This design was run with a modified .lib file in place of the original IHP SG13G2 PDK's. Gate delays, capacitances and power were changed (see the excerpt below), so these are not the results of the original IHP SG13G2. The PDK's .lef, .gds and wire RC files are unchanged.

==> config.mk <==
export PLATFORM = ihp-sg13g2
export DESIGN_NAME = reg_display_driver
export DESIGN_NICKNAME = d
export VERILOG_FILES = /design/src/rtl/reg_display_driver.sv
export SDC_FILE = /design/constraint.sdc
export NUM_CORES = 1
export LEC_CHECK = 0
export BUFFER_PORTS_ARGS = -buffer_cell sg13g2_buf_2
export CORE_MARGIN = 17
export CORE_UTILIZATION = 45
export DETAILED_ROUTE_END_ITERATION = 8
export LIB_FILES = /design/modified/sg13g2_stdcell_typ_1p20V_25C.lib
export MAX_ROUTING_LAYER = Metal4
export PLACE_DENSITY = 0.72
export REMOVE_ABC_BUFFERS = 1
export SKIP_LAST_GASP = 1
export SYNTH_ARGS = -nofsm -noshare
export SYNTH_HDL_FRONTEND = slang
export SYNTH_SLANG_ARGS = --single-unit
==> constraint.sdc <==
create_clock -name CLK -period 2.8 [get_ports CLK]
set_input_delay 0.28 -clock CLK [delete_from_list [all_inputs] [get_ports CLK]]
set_output_delay 0.28 -clock CLK [all_outputs]
set_load 0.05 [all_outputs]
==> src/rtl/reg_display_driver.sv <==
// Time-multiplexed driver for a 4-digit common-anode seven-segment display:
// digits 3..2 show the selected register number, digits 1..0 the debug byte.
module reg_display_driver #(
  parameter int REFRESH_DIV = 100000,
  parameter int CNT_W       = 17
) (
  input  logic       CLK,
  input  logic       reset,
  input  logic       disp_en,
  input  logic [4:0] user_addr,
  input  logic [1:0] reg_bits,
  input  logic [7:0] byte_in,
  output logic [3:0] an,
  output logic [6:0] seg,
  output logic       dp
);

  localparam logic [CNT_W-1:0] CNT_LAST = CNT_W'(REFRESH_DIV - 1);
  localparam logic [6:0]       SEG_OFF  = 7'h7F;

  // Active-low gfedcba encoding of one hex nibble
  function automatic logic [6:0] hex7(input logic [3:0] v);
    case (v)
      4'h0:    hex7 = 7'h40;
      4'h1:    hex7 = 7'h79;
      4'h2:    hex7 = 7'h24;
      4'h3:    hex7 = 7'h30;
      4'h4:    hex7 = 7'h19;
      4'h5:    hex7 = 7'h12;
      4'h6:    hex7 = 7'h02;
      4'h7:    hex7 = 7'h78;
      4'h8:    hex7 = 7'h00;
      4'h9:    hex7 = 7'h10;
      4'hA:    hex7 = 7'h08;
      4'hB:    hex7 = 7'h03;
      4'hC:    hex7 = 7'h46;
      4'hD:    hex7 = 7'h21;
      4'hE:    hex7 = 7'h06;
      default: hex7 = 7'h0E;
    endcase
  endfunction

  logic [CNT_W-1:0] cnt;
  logic [1:0]       idx;
  logic [4:0]       shadow_addr;
  logic [1:0]       shadow_bits;
  logic [7:0]       shadow_byte;

  logic       tick;
  logic       frame_start;
  logic [1:0] idx_nxt;
  logic [4:0] addr_sel;
  logic [1:0] bits_sel;
  logic [7:0] byte_sel;
  logic [3:0] an_nxt;
  logic [6:0] seg_nxt;
  logic       dp_nxt;

  // Stage p0: next digit decode; at frame start the fresh inputs bypass the shadow
  always_comb begin
    tick        = (cnt == CNT_LAST);
    idx_nxt     = idx + 2'd1;
    frame_start = tick && (idx == 2'd3);
    addr_sel    = frame_start ? user_addr : shadow_addr;
    bits_sel    = frame_start ? reg_bits  : shadow_bits;
    byte_sel    = frame_start ? byte_in   : shadow_byte;
    an_nxt      = 4'b1111;
    seg_nxt     = SEG_OFF;
    dp_nxt      = 1'b1;
    if (disp_en) begin
      case (idx_nxt)
        2'd0: begin
          an_nxt  = 4'b1110;
          seg_nxt = hex7(byte_sel[3:0]);
          dp_nxt  = (bits_sel != 2'd3);
        end
        2'd1: begin
          an_nxt  = 4'b1101;
          seg_nxt = hex7(byte_sel[7:4]);
        end
        2'd2: begin
          an_nxt  = 4'b1011;
          seg_nxt = hex7(addr_sel[3:0]);
          dp_nxt  = 1'b0;
        end
        default: begin
          // Leading-zero suppression: the top digit is only ever '1' or blank
          if (addr_sel[4]) begin
            an_nxt  = 4'b0111;
            seg_nxt = 7'h79;
          end
        end
      endcase
    end
  end

  // Stage p1: prescaler, scan index, frame snapshot and registered outputs
  always_ff @(posedge CLK or negedge reset) begin
    if (!reset) begin
      cnt         <= '0;
      idx         <= 2'd3;
      shadow_addr <= '0;
      shadow_bits <= '0;
      shadow_byte <= '0;
      an          <= 4'b1111;
      seg         <= SEG_OFF;
      dp          <= 1'b1;
    end else begin
      cnt <= tick ? '0 : cnt + CNT_W'(1);
      if (tick) begin
        idx <= idx_nxt;
        an  <= an_nxt;
        seg <= seg_nxt;
        dp  <= dp_nxt;
        if (frame_start) begin
          shadow_addr <= user_addr;
          shadow_bits <= reg_bits;
          shadow_byte <= byte_in;
        end
      end
    end
  end

endmodule

==> ihp-sg13g2_excerpts/config.mk <==
# Some lines of ihp-sg13g2/config.mk
# The design's config.mk overrides what is set with ?=.
export DONT_USE_CELLS += \
sg13g2_lgcp_1 \
sg13g2_sighold \
sg13g2_slgcp_1 \
sg13g2_dfrbp_2
export IO_PLACER_V ?= Metal2
export IO_PLACER_H ?= Metal3
export CORE_MARGIN ?= 17.5
export PLACE_DENSITY ?= 0.65
export MIN_ROUTING_LAYER    ?= Metal2
export MAX_ROUTING_LAYER    ?= Metal5
==> ihp-sg13g2_excerpts/tech.lef <==
# Some lines of ihp-sg13g2/lef/sg13g2_tech.lef
LAYER Metal1
  TYPE ROUTING ;
  DIRECTION HORIZONTAL ;
  PITCH 0.42 ;
  WIDTH 0.16 ;
END Metal1
LAYER Metal2
  TYPE ROUTING ;
  DIRECTION VERTICAL ;
  PITCH 0.48 ;
  WIDTH 0.20 ;
END Metal2
LAYER Metal3
  TYPE ROUTING ;
  DIRECTION HORIZONTAL ;
  PITCH 0.42 ;
  WIDTH 0.20 ;
END Metal3
LAYER Metal4
  TYPE ROUTING ;
  DIRECTION VERTICAL ;
  PITCH 0.48 ;
  WIDTH 0.20 ;
END Metal4
LAYER Metal5
  TYPE ROUTING ;
  DIRECTION HORIZONTAL ;
  PITCH 0.42 ;
  WIDTH 0.20 ;
END Metal5
# Some lines of ihp-sg13g2/lef/sg13g2_stdcell.lef
SITE CoreSite
  CLASS CORE ;
  SIZE 0.48 BY 3.78 ;
END CoreSite
==> ihp-sg13g2_excerpts/setRC.tcl <==
# Some lines of ihp-sg13g2/setRC.tcl
# kohm/um and pF/um, for estimates until the routed wires are extracted.
set_layer_rc -layer Metal2 -resistance 2.53519E-03 -capacitance 1.69121E-04
set_layer_rc -layer Metal3 -resistance 1.54329E-03 -capacitance 1.82832E-04
set_layer_rc -layer Metal4 -resistance 6.31424E-04 -capacitance 1.66454E-04
set_layer_rc -layer Metal5 -resistance 6.84051E-04 -capacitance 8.57431E-05
set_wire_rc -signal -resistance 2.07259E-03 -capacitance 1.73072E-04
set_wire_rc -clock -resistance 2.48603E-03 -capacitance 1.44812E-04
==> ihp-sg13g2_excerpts/modified/cells.lib <==
/* modified .lib (not the original values) */
/* Excerpt of the modified library that the flow read. It holds, for a selection of cell families,
   the type with the most total area after synthesis (run 1). It also covers part of the worst setup
   path after synthesis (run 1). Delay tables are given for some arcs of that path, cut to the rows
   and columns near its slews and loads. Where several tables fit an arc's edges, the slowest sets
   its delay; tables that set no delay on this path are left out. The other tables are samples, cut
   to their first index points. Other cells, attributes and tables are omitted. */
/* /design/modified/sg13g2_stdcell_typ_1p20V_25C.lib (modified) */
library (sg13g2_stdcell_typ_1p20V_25C) {
  delay_model : table_lookup;
  capacitive_load_unit (1,pf);
  leakage_power_unit : "1pW";
  time_unit : "1ns";
  voltage_unit : "1V";
  nom_voltage : 1.2;
  power_lut_template (POWER_7x7ds1) {
    variable_1 : input_transition_time;
    variable_2 : total_output_net_capacitance;
  }
  lu_table_template (TIMING_DELAY_7x7ds1) {
    variable_1 : input_net_transition;
    variable_2 : total_output_net_capacitance;
  }
  power_lut_template (passive_POWER_7x1ds1) {
    variable_1 : input_transition_time;
  }
  cell (sg13g2_a21oi_1) {
    area : 9.072;
    cell_leakage_power : 89.2921;
    pin (Y) {
      direction : "output";
      function : "!((A1*A2)+B1)";
      timing () {
        related_pin : "A1";
        timing_sense : negative_unate;
        timing_type : combinational;
        cell_rise (TIMING_DELAY_7x7ds1) {
          index_1 ("0.0186, 0.0966, 0.174");
          index_2 ("0.001, 0.0234, 0.039");
          values ( \
            "0.0243933, 0.0929256, 0.139743", \
            "0.0377769, 0.109804, 0.156842", \
            "0.045103, 0.123995, 0.171631" \
          );
        }
      }
    }
    pin (A1) {
      direction : "input";
      capacitance : 0.00283308;
    }
    pin (A2) {
      direction : "input";
      capacitance : 0.00286652;
    }
    pin (B1) {
      direction : "input";
      capacitance : 0.00270559;
    }
  }
  cell (sg13g2_and3_1) {
    area : 12.7008;
    cell_leakage_power : 77.7309;
    pin (X) {
      direction : "output";
      function : "(A*B*C)";
      timing () {
        related_pin : "C";
        timing_sense : positive_unate;
        timing_type : combinational;
        cell_rise (TIMING_DELAY_7x7ds1) {
          index_1 ("0.0186, 0.0966, 0.174");
          index_2 ("0.001, 0.0234");
          values ( \
            "0.0710465, 0.123044", \
            "0.09108, 0.143528", \
            "0.105418, 0.158871" \
          );
        }
      }
    }
    pin (A) {
      direction : "input";
      capacitance : 0.00289072;
    }
    pin (B) {
      direction : "input";
      capacitance : 0.00286643;
    }
    pin (C) {
      direction : "input";
      capacitance : 0.00287563;
    }
  }
  cell (sg13g2_buf_1) {
    area : 7.2576;
    cell_leakage_power : 82.7377;
    pin (X) {
      direction : "output";
      function : "A";
    }
    pin (A) {
      direction : "input";
      capacitance : 0.00185598;
    }
  }
  cell (sg13g2_buf_4) {
    area : 14.5152;
    pin (X) {
      direction : "output";
      function : "A";
      timing () {
        related_pin : "A";
        timing_sense : positive_unate;
        timing_type : combinational;
        cell_fall (TIMING_DELAY_7x7ds1) {
          index_1 ("0.0186, 0.0966, 0.174");
          index_2 ("0.001, 0.0936, 0.156");
          values ( \
            "0.057449, 0.116514, 0.149094", \
            "0.0918575, 0.151851, 0.184575", \
            "0.114563, 0.176475, 0.20917" \
          );
        }
      }
    }
    pin (A) {
      direction : "input";
      capacitance : 0.00303576;
    }
  }
  cell (sg13g2_dfrbpq_1) {
    area : 48.9888;
    cell_leakage_power : 285.889;
    pin (Q) {
      direction : "output";
      function : "IQ";
      timing () {
        related_pin : "CLK";
        timing_sense : non_unate;
        timing_type : rising_edge;
        cell_rise (TIMING_DELAY_7x7ds1) {
          index_1 ("0.0186, 0.0966");
          index_2 ("0.001, 0.0234");
          values ( \
            "0.12036, 0.170598", \
            "0.14929, 0.199971" \
          );
        }
      }
    }
    pin (CLK) {
      direction : "input";
      capacitance : 0.00252041;
      internal_power () {
        rise_power (passive_POWER_7x1ds1) {
          index_1 ("0.0186, 0.0966, 0.174");
          values ( \
            "0.00784323, 0.00756895, 0.0075877" \
          );
        }
      }
    }
    pin (D) {
      direction : "input";
      capacitance : 0.00129185;
    }
    pin (RESET_B) {
      direction : "input";
      capacitance : 0.00462886;
    }
    ff (IQ,IQN) {
      clear : "RESET_B'";
      clocked_on : "CLK";
      next_state : "D";
    }
  }
  cell (sg13g2_inv_1) {
    area : 5.4432;
    cell_leakage_power : 45.3623;
    pin (Y) {
      direction : "output";
      function : "!(A)";
      timing () {
        related_pin : "A";
        timing_sense : negative_unate;
        timing_type : combinational;
        cell_rise (TIMING_DELAY_7x7ds1) {
          index_1 ("0.0186, 0.0966, 0.174");
          index_2 ("0.001, 0.0234, 0.039");
          values ( \
            "0.0178913, 0.0738603, 0.111479", \
            "0.0346551, 0.11082, 0.149938", \
            "0.0430296, 0.140096, 0.183776" \
          );
        }
      }
    }
    pin (A) {
      direction : "input";
      capacitance : 0.00272408;
    }
  }
  cell (sg13g2_mux2_1) {
    area : 18.144;
    cell_leakage_power : 263.583;
    pin (X) {
      direction : "output";
      function : "(!S*A0)+(S*A1)";
    }
    pin (A0) {
      direction : "input";
      capacitance : 0.0030308;
    }
    pin (A1) {
      direction : "input";
      capacitance : 0.00314422;
    }
    pin (S) {
      direction : "input";
      capacitance : 0.00550484;
    }
  }
  cell (sg13g2_mux2_2) {
    area : 19.9584;
    pin (X) {
      direction : "output";
      function : "(!S*A0)+(S*A1)";
      timing () {
        related_pin : "S";
        timing_sense : negative_unate;
        timing_type : combinational;
        when : "(A0 * !A1)";
        cell_fall (TIMING_DELAY_7x7ds1) {
          index_1 ("0.0186, 0.0966");
          index_2 ("0.001, 0.0468");
          values ( \
            "0.0911772, 0.135976", \
            "0.110191, 0.155133" \
          );
        }
      }
    }
    pin (A0) {
      direction : "input";
      capacitance : 0.00302157;
    }
    pin (A1) {
      direction : "input";
      capacitance : 0.00313404;
    }
    pin (S) {
      direction : "input";
      capacitance : 0.00549598;
    }
  }
  cell (sg13g2_nand2_1) {
    area : 7.2576;
    cell_leakage_power : 73.121;
    pin (Y) {
      direction : "output";
      function : "!(A*B)";
      internal_power () {
        related_pin : "B";
        rise_power (POWER_7x7ds1) {
          index_1 ("0.0186, 0.0966");
          index_2 ("0.001, 0.0234, 0.039");
          values ( \
            "0.00118925, 0.0012792, 0.00126416", \
            "0.00109625, 0.00119621, 0.00119938" \
          );
        }
      }
    }
    pin (A) {
      direction : "input";
      capacitance : 0.00331882;
    }
    pin (B) {
      direction : "input";
      capacitance : 0.00342484;
    }
  }
  cell (sg13g2_nand4_1) {
    area : 10.8864;
    pin (Y) {
      direction : "output";
      function : "!(A*B*C*D)";
      timing () {
        related_pin : "A";
        timing_sense : negative_unate;
        timing_type : combinational;
        cell_fall (TIMING_DELAY_7x7ds1) {
          index_1 ("0.0186, 0.0966, 0.174");
          index_2 ("0.001, 0.0234");
          values ( \
            "0.0394281, 0.162985", \
            "0.0574658, 0.185956", \
            "0.0701751, 0.208894" \
          );
        }
      }
    }
    pin (A) {
      direction : "input";
      capacitance : 0.00330168;
    }
    pin (B) {
      direction : "input";
      capacitance : 0.00346189;
    }
    pin (C) {
      direction : "input";
      capacitance : 0.00348343;
    }
    pin (D) {
      direction : "input";
      capacitance : 0.00344924;
    }
  }
  cell (sg13g2_nor2_1) {
    area : 7.2576;
    cell_leakage_power : 71.3142;
    pin (Y) {
      direction : "output";
      function : "!(A+B)";
    }
    pin (A) {
      direction : "input";
      capacitance : 0.003588;
    }
    pin (B) {
      direction : "input";
      capacitance : 0.00344449;
    }
  }
  cell (sg13g2_nor4_2) {
    area : 21.7728;
    pin (Y) {
      direction : "output";
      function : "!(A+B+C+D)";
      timing () {
        related_pin : "C";
        timing_sense : negative_unate;
        timing_type : combinational;
        cell_rise (TIMING_DELAY_7x7ds1) {
          index_1 ("0.0186, 0.0966, 0.174");
          index_2 ("0.001, 0.0468");
          values ( \
            "0.061298, 0.245559", \
            "0.0771606, 0.263061", \
            "0.0878236, 0.279334" \
          );
        }
      }
    }
    pin (A) {
      direction : "input";
      capacitance : 0.00679548;
    }
    pin (B) {
      direction : "input";
      capacitance : 0.00674625;
    }
    pin (C) {
      direction : "input";
      capacitance : 0.00669303;
    }
    pin (D) {
      direction : "input";
      capacitance : 0.00653008;
    }
  }
  cell (sg13g2_o21ai_1) {
    area : 9.072;
    cell_leakage_power : 97.5128;
    pin (Y) {
      direction : "output";
      function : "!((A1+A2)*B1)";
      timing () {
        related_pin : "A1";
        timing_sense : negative_unate;
        timing_type : combinational;
        cell_rise (TIMING_DELAY_7x7ds1) {
          index_1 ("0.0186, 0.0966");
          index_2 ("0.001, 0.0234, 0.039");
          values ( \
            "0.0461206, 0.154303, 0.228379", \
            "0.0657903, 0.176662, 0.250934" \
          );
        }
      }
      internal_power () {
        related_pin : "B1";
        rise_power (POWER_7x7ds1) {
          index_1 ("0.0186, 0.0966");
          index_2 ("0.001, 0.0234");
          values ( \
            "0.001519, 0.00197964", \
            "0.00138144, 0.00176794" \
          );
        }
      }
    }
    pin (A1) {
      direction : "input";
      capacitance : 0.00387728;
    }
    pin (A2) {
      direction : "input";
      capacitance : 0.00384169;
    }
    pin (B1) {
      direction : "input";
      capacitance : 0.00369107;
    }
  }
  cell (sg13g2_or3_1) {
    area : 12.7008;
    cell_leakage_power : 84.1269;
    pin (X) {
      direction : "output";
      function : "(A+B+C)";
      timing () {
        related_pin : "A";
        timing_sense : positive_unate;
        timing_type : combinational;
        cell_rise (TIMING_DELAY_7x7ds1) {
          index_1 ("0.0186, 0.0966");
          index_2 ("0.001, 0.0234");
          values ( \
            "0.0587463, 0.120299", \
            "0.0959522, 0.157864" \
          );
        }
      }
    }
    pin (A) {
      direction : "input";
      capacitance : 0.00238669;
    }
    pin (B) {
      direction : "input";
      capacitance : 0.00232542;
    }
    pin (C) {
      direction : "input";
      capacitance : 0.00221083;
    }
  }
  cell (sg13g2_xnor2_1) {
    area : 14.5152;
    cell_leakage_power : 105.174;
    pin (Y) {
      direction : "output";
      function : "!(A^B)";
      timing () {
        related_pin : "A";
        timing_sense : non_unate;
        timing_type : combinational;
        cell_rise (TIMING_DELAY_7x7ds1) {
          index_1 ("0.0186, 0.0966");
          index_2 ("0.001, 0.0234, 0.039");
          values ( \
            "0.0331816, 0.113713, 0.168572", \
            "0.0499821, 0.133336, 0.188416" \
          );
        }
      }
    }
    pin (A) {
      direction : "input";
      capacitance : 0.0059591;
    }
    pin (B) {
      direction : "input";
      capacitance : 0.00539361;
    }
  }
}
Results with the modified .lib:
Use of the excerpt's cells after synthesis (run 1)
Cells by type: dfrbpq_1 (number 46, area 2253.5 um2); o21ai_1 (number 46, area 417.3 um2); nand2_1 (number 43, area 312.1 um2); mux2_1 (number 13, area 235.9 um2); nand4_1 (number 19, area 206.8 um2); a21oi_1 (number 22, area 199.6 um2); buf_1 (number 27, area 196.0 um2); inv_1 (number 32, area 174.2 um2); nor2_1 (number 20, area 145.2 um2); xnor2_1 (number 10, area 145.2 um2); and3_1 (number 10, area 127.0 um2); buf_4 (number 4, area 58.1 um2); nor4_2 (number 2, area 43.5 um2); mux2_2 (number 2, area 39.9 um2); or3_1 (number 1, area 12.7 um2); other types (17) (number 138, area 1565.7 um2); all cells (number 435, area 6132.5 um2).

Cell delays on the worst setup path before layout (run 1)
No wires, ideal clock.

Path kind: register to register. Clock arrival at the launching flip-flop: 0.0000 ns.

Arc by arc: dfrbpq_1 (pins CLK -> Q, edge in and out rise -> rise, input slew 0.0000 ns, output load 0.0071 pF, cell delay 0.1272 ns); buf_8 (pins A -> X, edge in and out rise -> rise, input slew 0.0314 ns, output load 0.0192 pF, cell delay 0.0637 ns); and3_1 (pins C -> X, edge in and out rise -> rise, input slew 0.0218 ns, output load 0.0071 pF, cell delay 0.0861 ns); buf_8 (pins A -> X, edge in and out rise -> rise, input slew 0.0333 ns, output load 0.0150 pF, cell delay 0.0630 ns); nand4_1 (pins A -> Y, edge in and out rise -> fall, input slew 0.0200 ns, output load 0.0029 pF, cell delay 0.0503 ns); buf_4 (pins A -> X, edge in and out fall -> fall, input slew 0.0520 ns, output load 0.0160 pF, cell delay 0.0818 ns); nor4_2 (pins C -> Y, edge in and out fall -> rise, input slew 0.0261 ns, output load 0.0243 pF, cell delay 0.1568 ns); buf_8 (pins A -> X, edge in and out rise -> rise, input slew 0.1775 ns, output load 0.0480 pF, cell delay 0.1272 ns); mux2_2 (pins S -> X, edge in and out rise -> fall, input slew 0.0402 ns, output load 0.0109 pF, cell delay 0.1061 ns); mux2_1 (pins S -> X, edge in and out fall -> fall, input slew 0.0278 ns, output load 0.0028 pF, cell delay 0.0668 ns); and2_1 (pins B -> X, edge in and out fall -> fall, input slew 0.0199 ns, output load 0.0038 pF, cell delay 0.0476 ns); o21ai_1 (pins A1 -> Y, edge in and out fall -> rise, input slew 0.0165 ns, output load 0.0013 pF, cell delay 0.0470 ns).

Data arrival time: 1.0237 ns. Data required time: 2.7070 ns. Slack: 1.6833 ns.

Results with the modified .lib:
==> run summary, run 1 <==
status -> complete, no violations
top cells by area, synth -> dfrbpq_1 (37%), o21ai_1 (6.8%), nand2_1 (5.1%)
Pleak -> 256 nW
initial antenna violation count -> 0
CP Max Fanout -> 8
CTS Buf Count -> 9
Final Hold Vio Count -> 0
max-fanout violation count -> 0
post-synthesis mux area share -> 4.50%
die area -> 0.0227 mm²
first-pass GRT wire length -> 19800 µm
Worst path slowest cell -> nand4_1
CTS tree -> built
Peak VDD IR -> 5.61 mV
worst slew pin tran -> 0.281 ns
vias in the first global route -> 3174
Final ANT Viol Nets -> 0
Simple-Gate Fraction of Synth Area -> 28.2%
main flop type after synthesis -> dfrbpq_1
cell mode on critical path -> buf_1
Area Overhead vs Synth -> 1.54%
Metal2 Routed Length -> 6020 µm
Clock transition at path regs -> 0.04 ns
Residual DRC -> 0
syn avg cell area -> 14.1 µm²
final setup fails -> 0
initial drt markers -> 208
post-synth cell types -> 32
Data required, critical path -> 2.91 ns
Die Span Y -> 151 µm
Tap Cells -> 0
Pre-antenna DRT Iters -> 4
RSZ-0062 raised after global routing -> no
register area -> 0.00225 mm²
Compound-Gate Fraction of Synth Area -> 14.4%
min Tclk post-route -> 1.55 ns
Die Wd -> 151 µm
Final HPWL DP -> 9400 µm
top cells by count, synth -> dfrbpq_1 (46), o21ai_1 (46), nand2_1 (43)
io pins -> 30
Vias -> 3130
xor and xnor area share after synthesis -> 4.50%
setup bufs post-CTS -> 0
global-route usage over all layers -> 10.4%
startpoint types -> flop
register area share after synthesis -> 36.7%
CTS H-tree depth -> 3
Slew Viols, Final -> 0
CP Buf/Inv Count -> 2
Crit. End Element -> flop
power per cell area -> 145 mW/mm²
fin nets -> 475
Cell Rows -> 30
Post-Place Cell Area -> 0.00609 mm²
Core ar. -> 0.0132 mm²
post-synthesis register bit count -> 46
fillcell total -> 812
CP peak stage delay -> 0.24 ns
hold crit path type -> reg -> reg
# hold bufs at CTS -> 0
max cap viols -> 0
Max Clk Rate -> 0.645 GHz
maximum clock path buffer count -> 2
Mapped Area -> 0.00613 mm²
Crit Path Category -> reg -> reg
PostCTS Resize Cnt -> 0
Metal3 routed WL -> 5450 µm
DR vias/cell -> 6.85
share of cells above drive strength 1 -> 9.85%
Setup Skew -> 0.00794 ns
area share of the largest cell type after synthesis -> 36.7%
CP Cell Sequence -> and3_1, nand4_1, nor4_2, buf_1, buf_1, mux2_2, or2_1, a21oi_1, o21ai_1
grt total ovfl -> 0
Antenna Diode Count -> 0
total wire length -> 12000 µm
Post-Layout Inst Area -> 0.00623 mm²
CTS Root Cell -> buf_4
Metal4 routed wirelength -> 510 µm
pin count of the biggest net entering global routing -> 9
port buffer count -> 29
crit path DAT -> 1.66 ns
WL/cell -> 26.2 µm
yosys synthesis warning count -> 1
Syn Inst Count -> 435
area of the multi-input gates -> 0.00316 mm²
gpl congestion -> 0.598
main combinational cell family by area after synthesis -> simple AND/OR/NAND/NOR gates
Sum Neg Setup Slack -> 0 ns
largest area contributor in the netlist -> dfrbpq_1
crit share post-route -> 55.4%
Initial Utilization -> 46.6%
clock tree sinks -> 46
Slew HR -> 88.8%
cell family with most CP delay -> simple AND/OR/NAND/NOR gates
worst-skew pair later-pin latency -> 0.20 ns
report_power, final:
| group | internal (W) | switching (W) |
|---|---|---|
| registers | 0.000602 | 0 |
| logic | 0.0000128 | 0.0000276 |
| clock network | 0.000124 | 0.000138 |
| total | 0.000739 | 0.000165 |
worst paths after layout:
check                           slack [ns]  cells past startpoint              to  startpoint
max in group asynchronous             1.90                      4          cnt[4]       reset
worst min register to register        0.21                      1          cnt[3]      cnt[3]
worst max-delay path                  1.25                      9          seg[4]      cnt[7]
worst max register to register        1.25                      9          seg[4]      cnt[7]
worst min-delay path                  0.21                      1          cnt[3]      cnt[3]
min in group asynchronous             0.27                      1  shadow_bits[0]       reset
registers in the layout, summed over array words and instances (netlist names):
| register | count |
|---|---|
| an | 4 |
| cnt | 17 |
| dp | 1 |
| idx | 2 |
| seg | 7 |
| shadow_addr | 5 |
| shadow_bits | 2 |
| shadow_byte | 8 |
kinds of logic (layout without fill, tap and decap cells):
group,after synthesis,after routing
XOR/XNOR,19,19
flip-flops,46,46
AND/OR/NAND/NOR,185,185
AO/OA/AOI/OAI,88,88
multiplexers,15,15
buffers and inverters,82,104
layout by cell type (no fill, tap or decap), types with 7 or more instances in the layout:
cell type | netlist | layout
xor2_1 | 9 | 9
nor2_1 | 20 | 20
dfrbpq_1 | 46 | 46
a21oi_1 | 22 | 22
buf_1 | 27 | 32
xnor2_1 | 10 | 10
mux2_1 | 13 | 13
nor3_1 | 9 | 9
nand3_1 | 29 | 29
nor2b_1 | 11 | 11
buf_4 | 4 | 9
and2_1 | 9 | 9
o21ai_1 | 46 | 46
buf_2 | 11 | 29
nand4_1 | 19 | 19
nand2_1 | 43 | 43
nand2b_1 | 15 | 15
inv_1 | 32 | 34
a221oi_1 | 10 | 10
and4_1 | 7 | 7
and3_1 | 10 | 10
routing by layer:
metal	GRT usage, %	share of wire [%]
Metal5	-	0
Metal4	0	4.3
Metal3	12.1	45
Metal2	18.4	50
cell type report:
class	count	area share, %
Clock buffer	9	2.10
Clock inverter	2	0.175
Inverter	32	2.80
Multi-Input combinational cell	307	50.8
Sequential cell	46	36.2
Timing Repair Buffer	61	7.95
through the flow:
step                      hold slack [ns]  power (W)  std cells  util (%)  worst slack (ns)
after floorplan                     0.187   0.000619        385         -              1.08
after global placement              0.195   0.000648        446      46.2              1.33
after detailed placement            0.201   0.000649        446      46.2              1.30
after CTS                           0.204   0.000910        457      47.3              1.29
after global routing                0.193   0.000940        457      47.3              1.14
final                               0.206   0.000904        457      47.3              1.25
No activity file was read; power rests on OpenSTA's default activity.
==> inputs of run 2 (changes only) <==
- clock period: 2.8 -> 1.6 ns (I/O delays scaled with it)
Results with the modified .lib:
==> run 2 against run 1 <==
Compared with the run above: cell area grew 0.67%; clock skew shrank 0.0025 ns; largest cell class unchanged; largest power group unchanged; combinational power grew 75%; register-to-register slack lost 1.0 ns.
==> run summary, run 2 (synthesis results as in run 1) <==
Crit. End Element -> flop
Die Wd -> 151 µm
max cap viols -> 0
hold crit path type -> in -> reg
RSZ-0062 raised after global routing -> no
io pins -> 30
fin util -> 47.6%
CTS Buf Count -> 9
maximum clock path buffer count -> 2
max-fanout violation count -> 0
share of cells above drive strength 1 -> 10.4%
Worst path slowest cell -> buf_1
Cell Rows -> 30
commonest non-fill, non-tap cells in the layout -> o21ai_1 (46), dfrbpq_1 (46), nand2_1 (43), inv_1 (34), buf_1 (34)
Core ar. -> 0.0132 mm²
internal reg-to-reg setup slack -> 0.21 ns
Worst Hold Depth -> 2
port buffer count -> 29
min Tclk post-route -> 1.39 ns
status -> complete, no violations
final setup fails -> 0
Die Span Y -> 151 µm
power per cell area -> 251 mW/mm²
grt total ovfl -> 0
Area Overhead vs Synth -> 2.22%
R2R Path Start -> cnt[0]
Tap Cells -> 0
clock tree sinks -> 46
first-pass GRT wire length -> 19400 µm
global-route usage over all layers -> 10.2%
Vias -> 3142
Slew HR -> 88.3%
CTS tree -> built
Final Hold Vio Count -> 0
WL/cell -> 26.1 µm
Data required, critical path -> 1.71 ns
Slew Viols, Final -> 0
Top reg by flops -> cnt
worst slew pin tran -> 0.293 ns
Initial Utilization -> 46.6%
PnR worst setup slack -> 0.214 ns
hold path endpoint -> shadow_bits[0]
Antenna Diode Count -> 0
Post-Place Cell Area -> 0.00613 mm²
Peak VDD IR -> 7.66 mV
CTS Root Cell -> buf_4
Post-Layout Inst Area -> 0.00627 mm²
biggest regs -> cnt (17), shadow_byte (8), seg (7)
Residual DRC -> 0
CP Max Fanout -> 8
gpl congestion -> 0.605
Setup Skew -> 0.00540 ns
startpoint types -> flop
# hold bufs at CTS -> 0
hold path start -> reg_bits[0]
worst-skew pair later-pin latency -> 0.20 ns
crit path DAT -> 1.50 ns
number of flip-flops in the largest register -> 17
vias in the first global route -> 3176
Pleak -> 254 nW
Max Clk Rate -> 0.722 GHz
initial drt markers -> 263
total wire length -> 12100 µm
Crit Reg-Reg Endpoint -> seg[5]
Place WS -> 0.245 ns
Pre-antenna DRT Iters -> 5
PostCTS Resize Cnt -> 0
crit share post-route -> 86.6%
setup bufs post-CTS -> 0
Final ANT Viol Nets -> 0
initial antenna violation count -> 0
FF-to-FF path depth -> 8
Crit Path Category -> reg -> reg
DR vias/cell -> 6.80
pin count of the biggest net entering global routing -> 9
die area -> 0.0227 mm²
CTS H-tree depth -> 3
CP Cell Sequence -> and4_1, nand3_1, nor4_2, buf_1, o21ai_1, nand3_1, nand4_1, o21ai_1
fin nets -> 480
CP peak stage delay -> 0.25 ns
Final HPWL DP -> 9540 µm
Clock transition at path regs -> 0.04 ns
-- run 2: layer usage --
layer | vias up | wire (µm) | global-route usage [%]
Metal1 | 1572 | - | -
Metal2 | 1453 | 5960 | 18.1
Metal3 | 117 | 5520 | 11.7
Metal4 | 0 | 589 | 0.285
Metal5 | - | 0 | -
-- run 2: layout make-up --
class                      instances  area (µm²)
timing repair buffer              66         537
fill                             805        6900
sequential                        46        2250
clock inverter                     2        10.9
clock buffer                       9         131
multi-input combinational        307        3160
inverter                          32         174
-- run 2: stage by stage --
| step | setup TNS [ns] | hold WS [ns] | cells | total power [W] |
|---|---|---|---|---|
| global placement | 0 | 0.196 | 451 | 0.00113 |
| floorplan | -0.603 | 0.187 | 385 | 0.00108 |
| global route | 0 | 0.0888 | 462 | 0.00164 |
| detailed placement | 0 | 0.200 | 451 | 0.00114 |
| finish | 0 | 0.104 | 462 | 0.00157 |
| CTS | 0 | 0.0979 | 462 | 0.00158 |
-- run 2: how the worst max path moves through the flow --
stage | start | to | slack [ns]
4_1_cts | cnt[0] | seg[5] | 0.24
3_3_place_gp | cnt[0] | seg[5] | 0.28
3_5_place_dp | cnt[0] | seg[5] | 0.25
5_1_grt | cnt[0] | seg[5] | 0.10
6_report | cnt[0] | seg[5] | 0.21
2_1_floorplan | cnt[13] | seg[3] | -0.12
-- run 2: power breakdown --
part	total [W]	switching (W)	internal, W
sequential	0.00105	0	0.00105
combinational	0.0000707	0.0000474	0.0000233
clock	0.000449	0.000232	0.000216
-- run 2: worst max-delay path: cells and delay by family (launching register included) --
family,cells,cell delay (ns)
buf+inv,1,0.25
simple gates,5,0.69
compound gates,2,0.17
flops,1,0.18
==> inputs of run 3 (changes only) <==
- CORE_ASPECT_RATIO: not set -> 0.75
- CTS_BUF_LIST: not set -> sg13g2_buf_16
Results with the modified .lib:
==> run 3 against run 2 <==
Compared with the run above: via count rose by 1.5%; final cell count rose by 0.22%; sequential share of layout area fell by 1.5 points; combinational power up 0.7%; cell area up 4.5%; clock power increased to 2.6 times the previous value; maximum frequency is 0.72% higher; register-to-register slack is essentially flat; non-clock buffer count grew 1; clock-buffer cell count unchanged; critical path type unchanged; largest cell class unchanged.
==> run summary, run 3 (synthesis results as in run 1) <==
combinational share of power -> 3.1%
port buffer count -> 29
grt total ovfl -> 0
number of flip-flops in the largest register -> 17
clock tree sinks -> 46
Final HPWL DP -> 9820 µm
Core ar. -> 0.0132 mm²
hold crit path type -> in -> reg
Sum Neg Setup Slack -> 0 ns
Peak VDD IR -> 5.50 mV
CTS Root Cell -> buf_16
clock share of power -> 50.7%
CP Buf/Inv Count -> 1
Antenna Diode Count -> 0
share of cells above drive strength 1 -> 9.94%
Clock transition at path regs -> 0.02 ns
die area -> 0.0228 mm²
commonest non-fill, non-tap cells in the layout -> o21ai_1 (46), dfrbpq_1 (46), nand2_1 (43), buf_1 (37), inv_1 (34)
pin count of the biggest net entering global routing -> 9
Metal4 routed wirelength -> 645 µm
gpl congestion -> 0.657
fillcell total -> 772
Tap Cells -> 0
Reg power frac -> 46.2%
CP Max Fanout -> 7
switch share -> 16.0%
worst-skew pair later-pin latency -> 0.14 ns
WP depth -> 7
cell family with most CP delay -> simple AND/OR/NAND/NOR gates
Die Span Y -> 135 µm
Slew Viols, Final -> 0
final setup fails -> 0
maximum clock path buffer count -> 2
CTS tree -> built
Setup Skew -> 0.00349 ns
Pre-antenna DRT Iters -> 4
crit share post-route -> 86.0%
Final Hold Vio Count -> 0
Pint -> 0.00193 W
Data required, critical path -> 1.64 ns
total wire length -> 12400 µm
fin cells -> 463
DR vias/cell -> 6.89
Overall Power -> 0.00229 W
Top reg by flops -> cnt
initial drt markers -> 183
Die Wd -> 169 µm
startpoint types -> flop
Worst path slowest cell -> nor3_1
Cell Rows -> 26
WL/cell -> 26.7 µm
FF-to-FF path depth -> 7
initial antenna violation count -> 0
status -> complete, no violations
Max Clk Rate -> 0.727 GHz
Crit. End Element -> flop
setup bufs post-CTS -> 0
internal reg-to-reg setup slack -> 0.22 ns
max-fanout violation count -> 0
max cap viols -> 0
global-route usage over all layers -> 10.6%
CP Cell Sequence -> and4_1, and3_1, buf_1, nand2_1, nor3_1, nand4_1, o21ai_1
power per cell area -> 350 mW/mm²
io pins -> 30
Vias -> 3189
Metal2 Routed Length -> 5480 µm
RSZ-0062 raised after global routing -> no
min Tclk post-route -> 1.38 ns
vias in the first global route -> 3260
biggest regs -> cnt (17), shadow_byte (8), seg (7)
CTS Buf Count -> 9
Worst Hold Depth -> 2
Metal3 routed WL -> 6250 µm
# hold bufs at CTS -> 0
crit path DAT -> 1.42 ns
worst slew pin tran -> 0.355 ns
Crit Path Category -> reg -> reg
PostCTS Resize Cnt -> 0
placed cell count -> 452
Residual DRC -> 0
Initial Utilization -> 46.4%
CP peak stage delay -> 0.25 ns
Slew HR -> 85.8%
Area Overhead vs Synth -> 6.80%
Pleak -> 255 nW
first-pass GRT wire length -> 20000 µm
Final ANT Viol Nets -> 0
fin nets -> 481
switching pwr -> 0.000368 W
CTS H-tree depth -> 3
[run 3: per-stage QoR]
stage	util, %	area [µm²]	worst slack [ns]	hold slack [ns]
after floorplan	-	5590	-0.116	0.187
after global placement	46.4	6130	0.286	0.195
after detailed placement	46.4	6130	0.250	0.198
after CTS	49.6	6550	0.236	0.151
after global routing	49.6	6550	0.112	0.141
final	49.6	6550	0.224	0.161
[run 3: cell type report]
class                      instances  area [µm²]  share of cell area [%]
multi-input combinational        307        3160                    48.3
sequential                        46        2250                    34.4
timing repair buffer              67         541                    8.25
clock buffer                       9         408                    6.23
inverter                          32         174                    2.66
clock inverter                     2        10.9                   0.166
[run 3: per-layer routing]
metal   vias up  part of all wire (%)  global-route usage (%)
Metal5        -                     0                       -
Metal1     1582                     -                       -
Metal3      138                    50                    13.5
Metal4        0                   5.2                   0.206
Metal2     1469                    44                    17.0
[run 3: final timing paths]
path	from	to
setup / recovery	cnt[0]	seg[4]
hold / removal	user_addr[4]	shadow_addr[4]
setup reg to reg	cnt[0]	seg[4]
hold reg to reg	cnt[3]	cnt[3]
max in group asynchronous	reset	an[1]
min in group asynchronous	reset	an[0]
[run 3: power by group through the flow]
stage               sequential (W)  clock, W  combinational [W]
global route               0.00106   0.00122          0.0000790
global placement           0.00107         0          0.0000705
detailed placement         0.00107         0          0.0000705
CTS                        0.00106   0.00118          0.0000707
floorplan                  0.00107         0          0.0000174
finish                     0.00106   0.00116          0.0000712
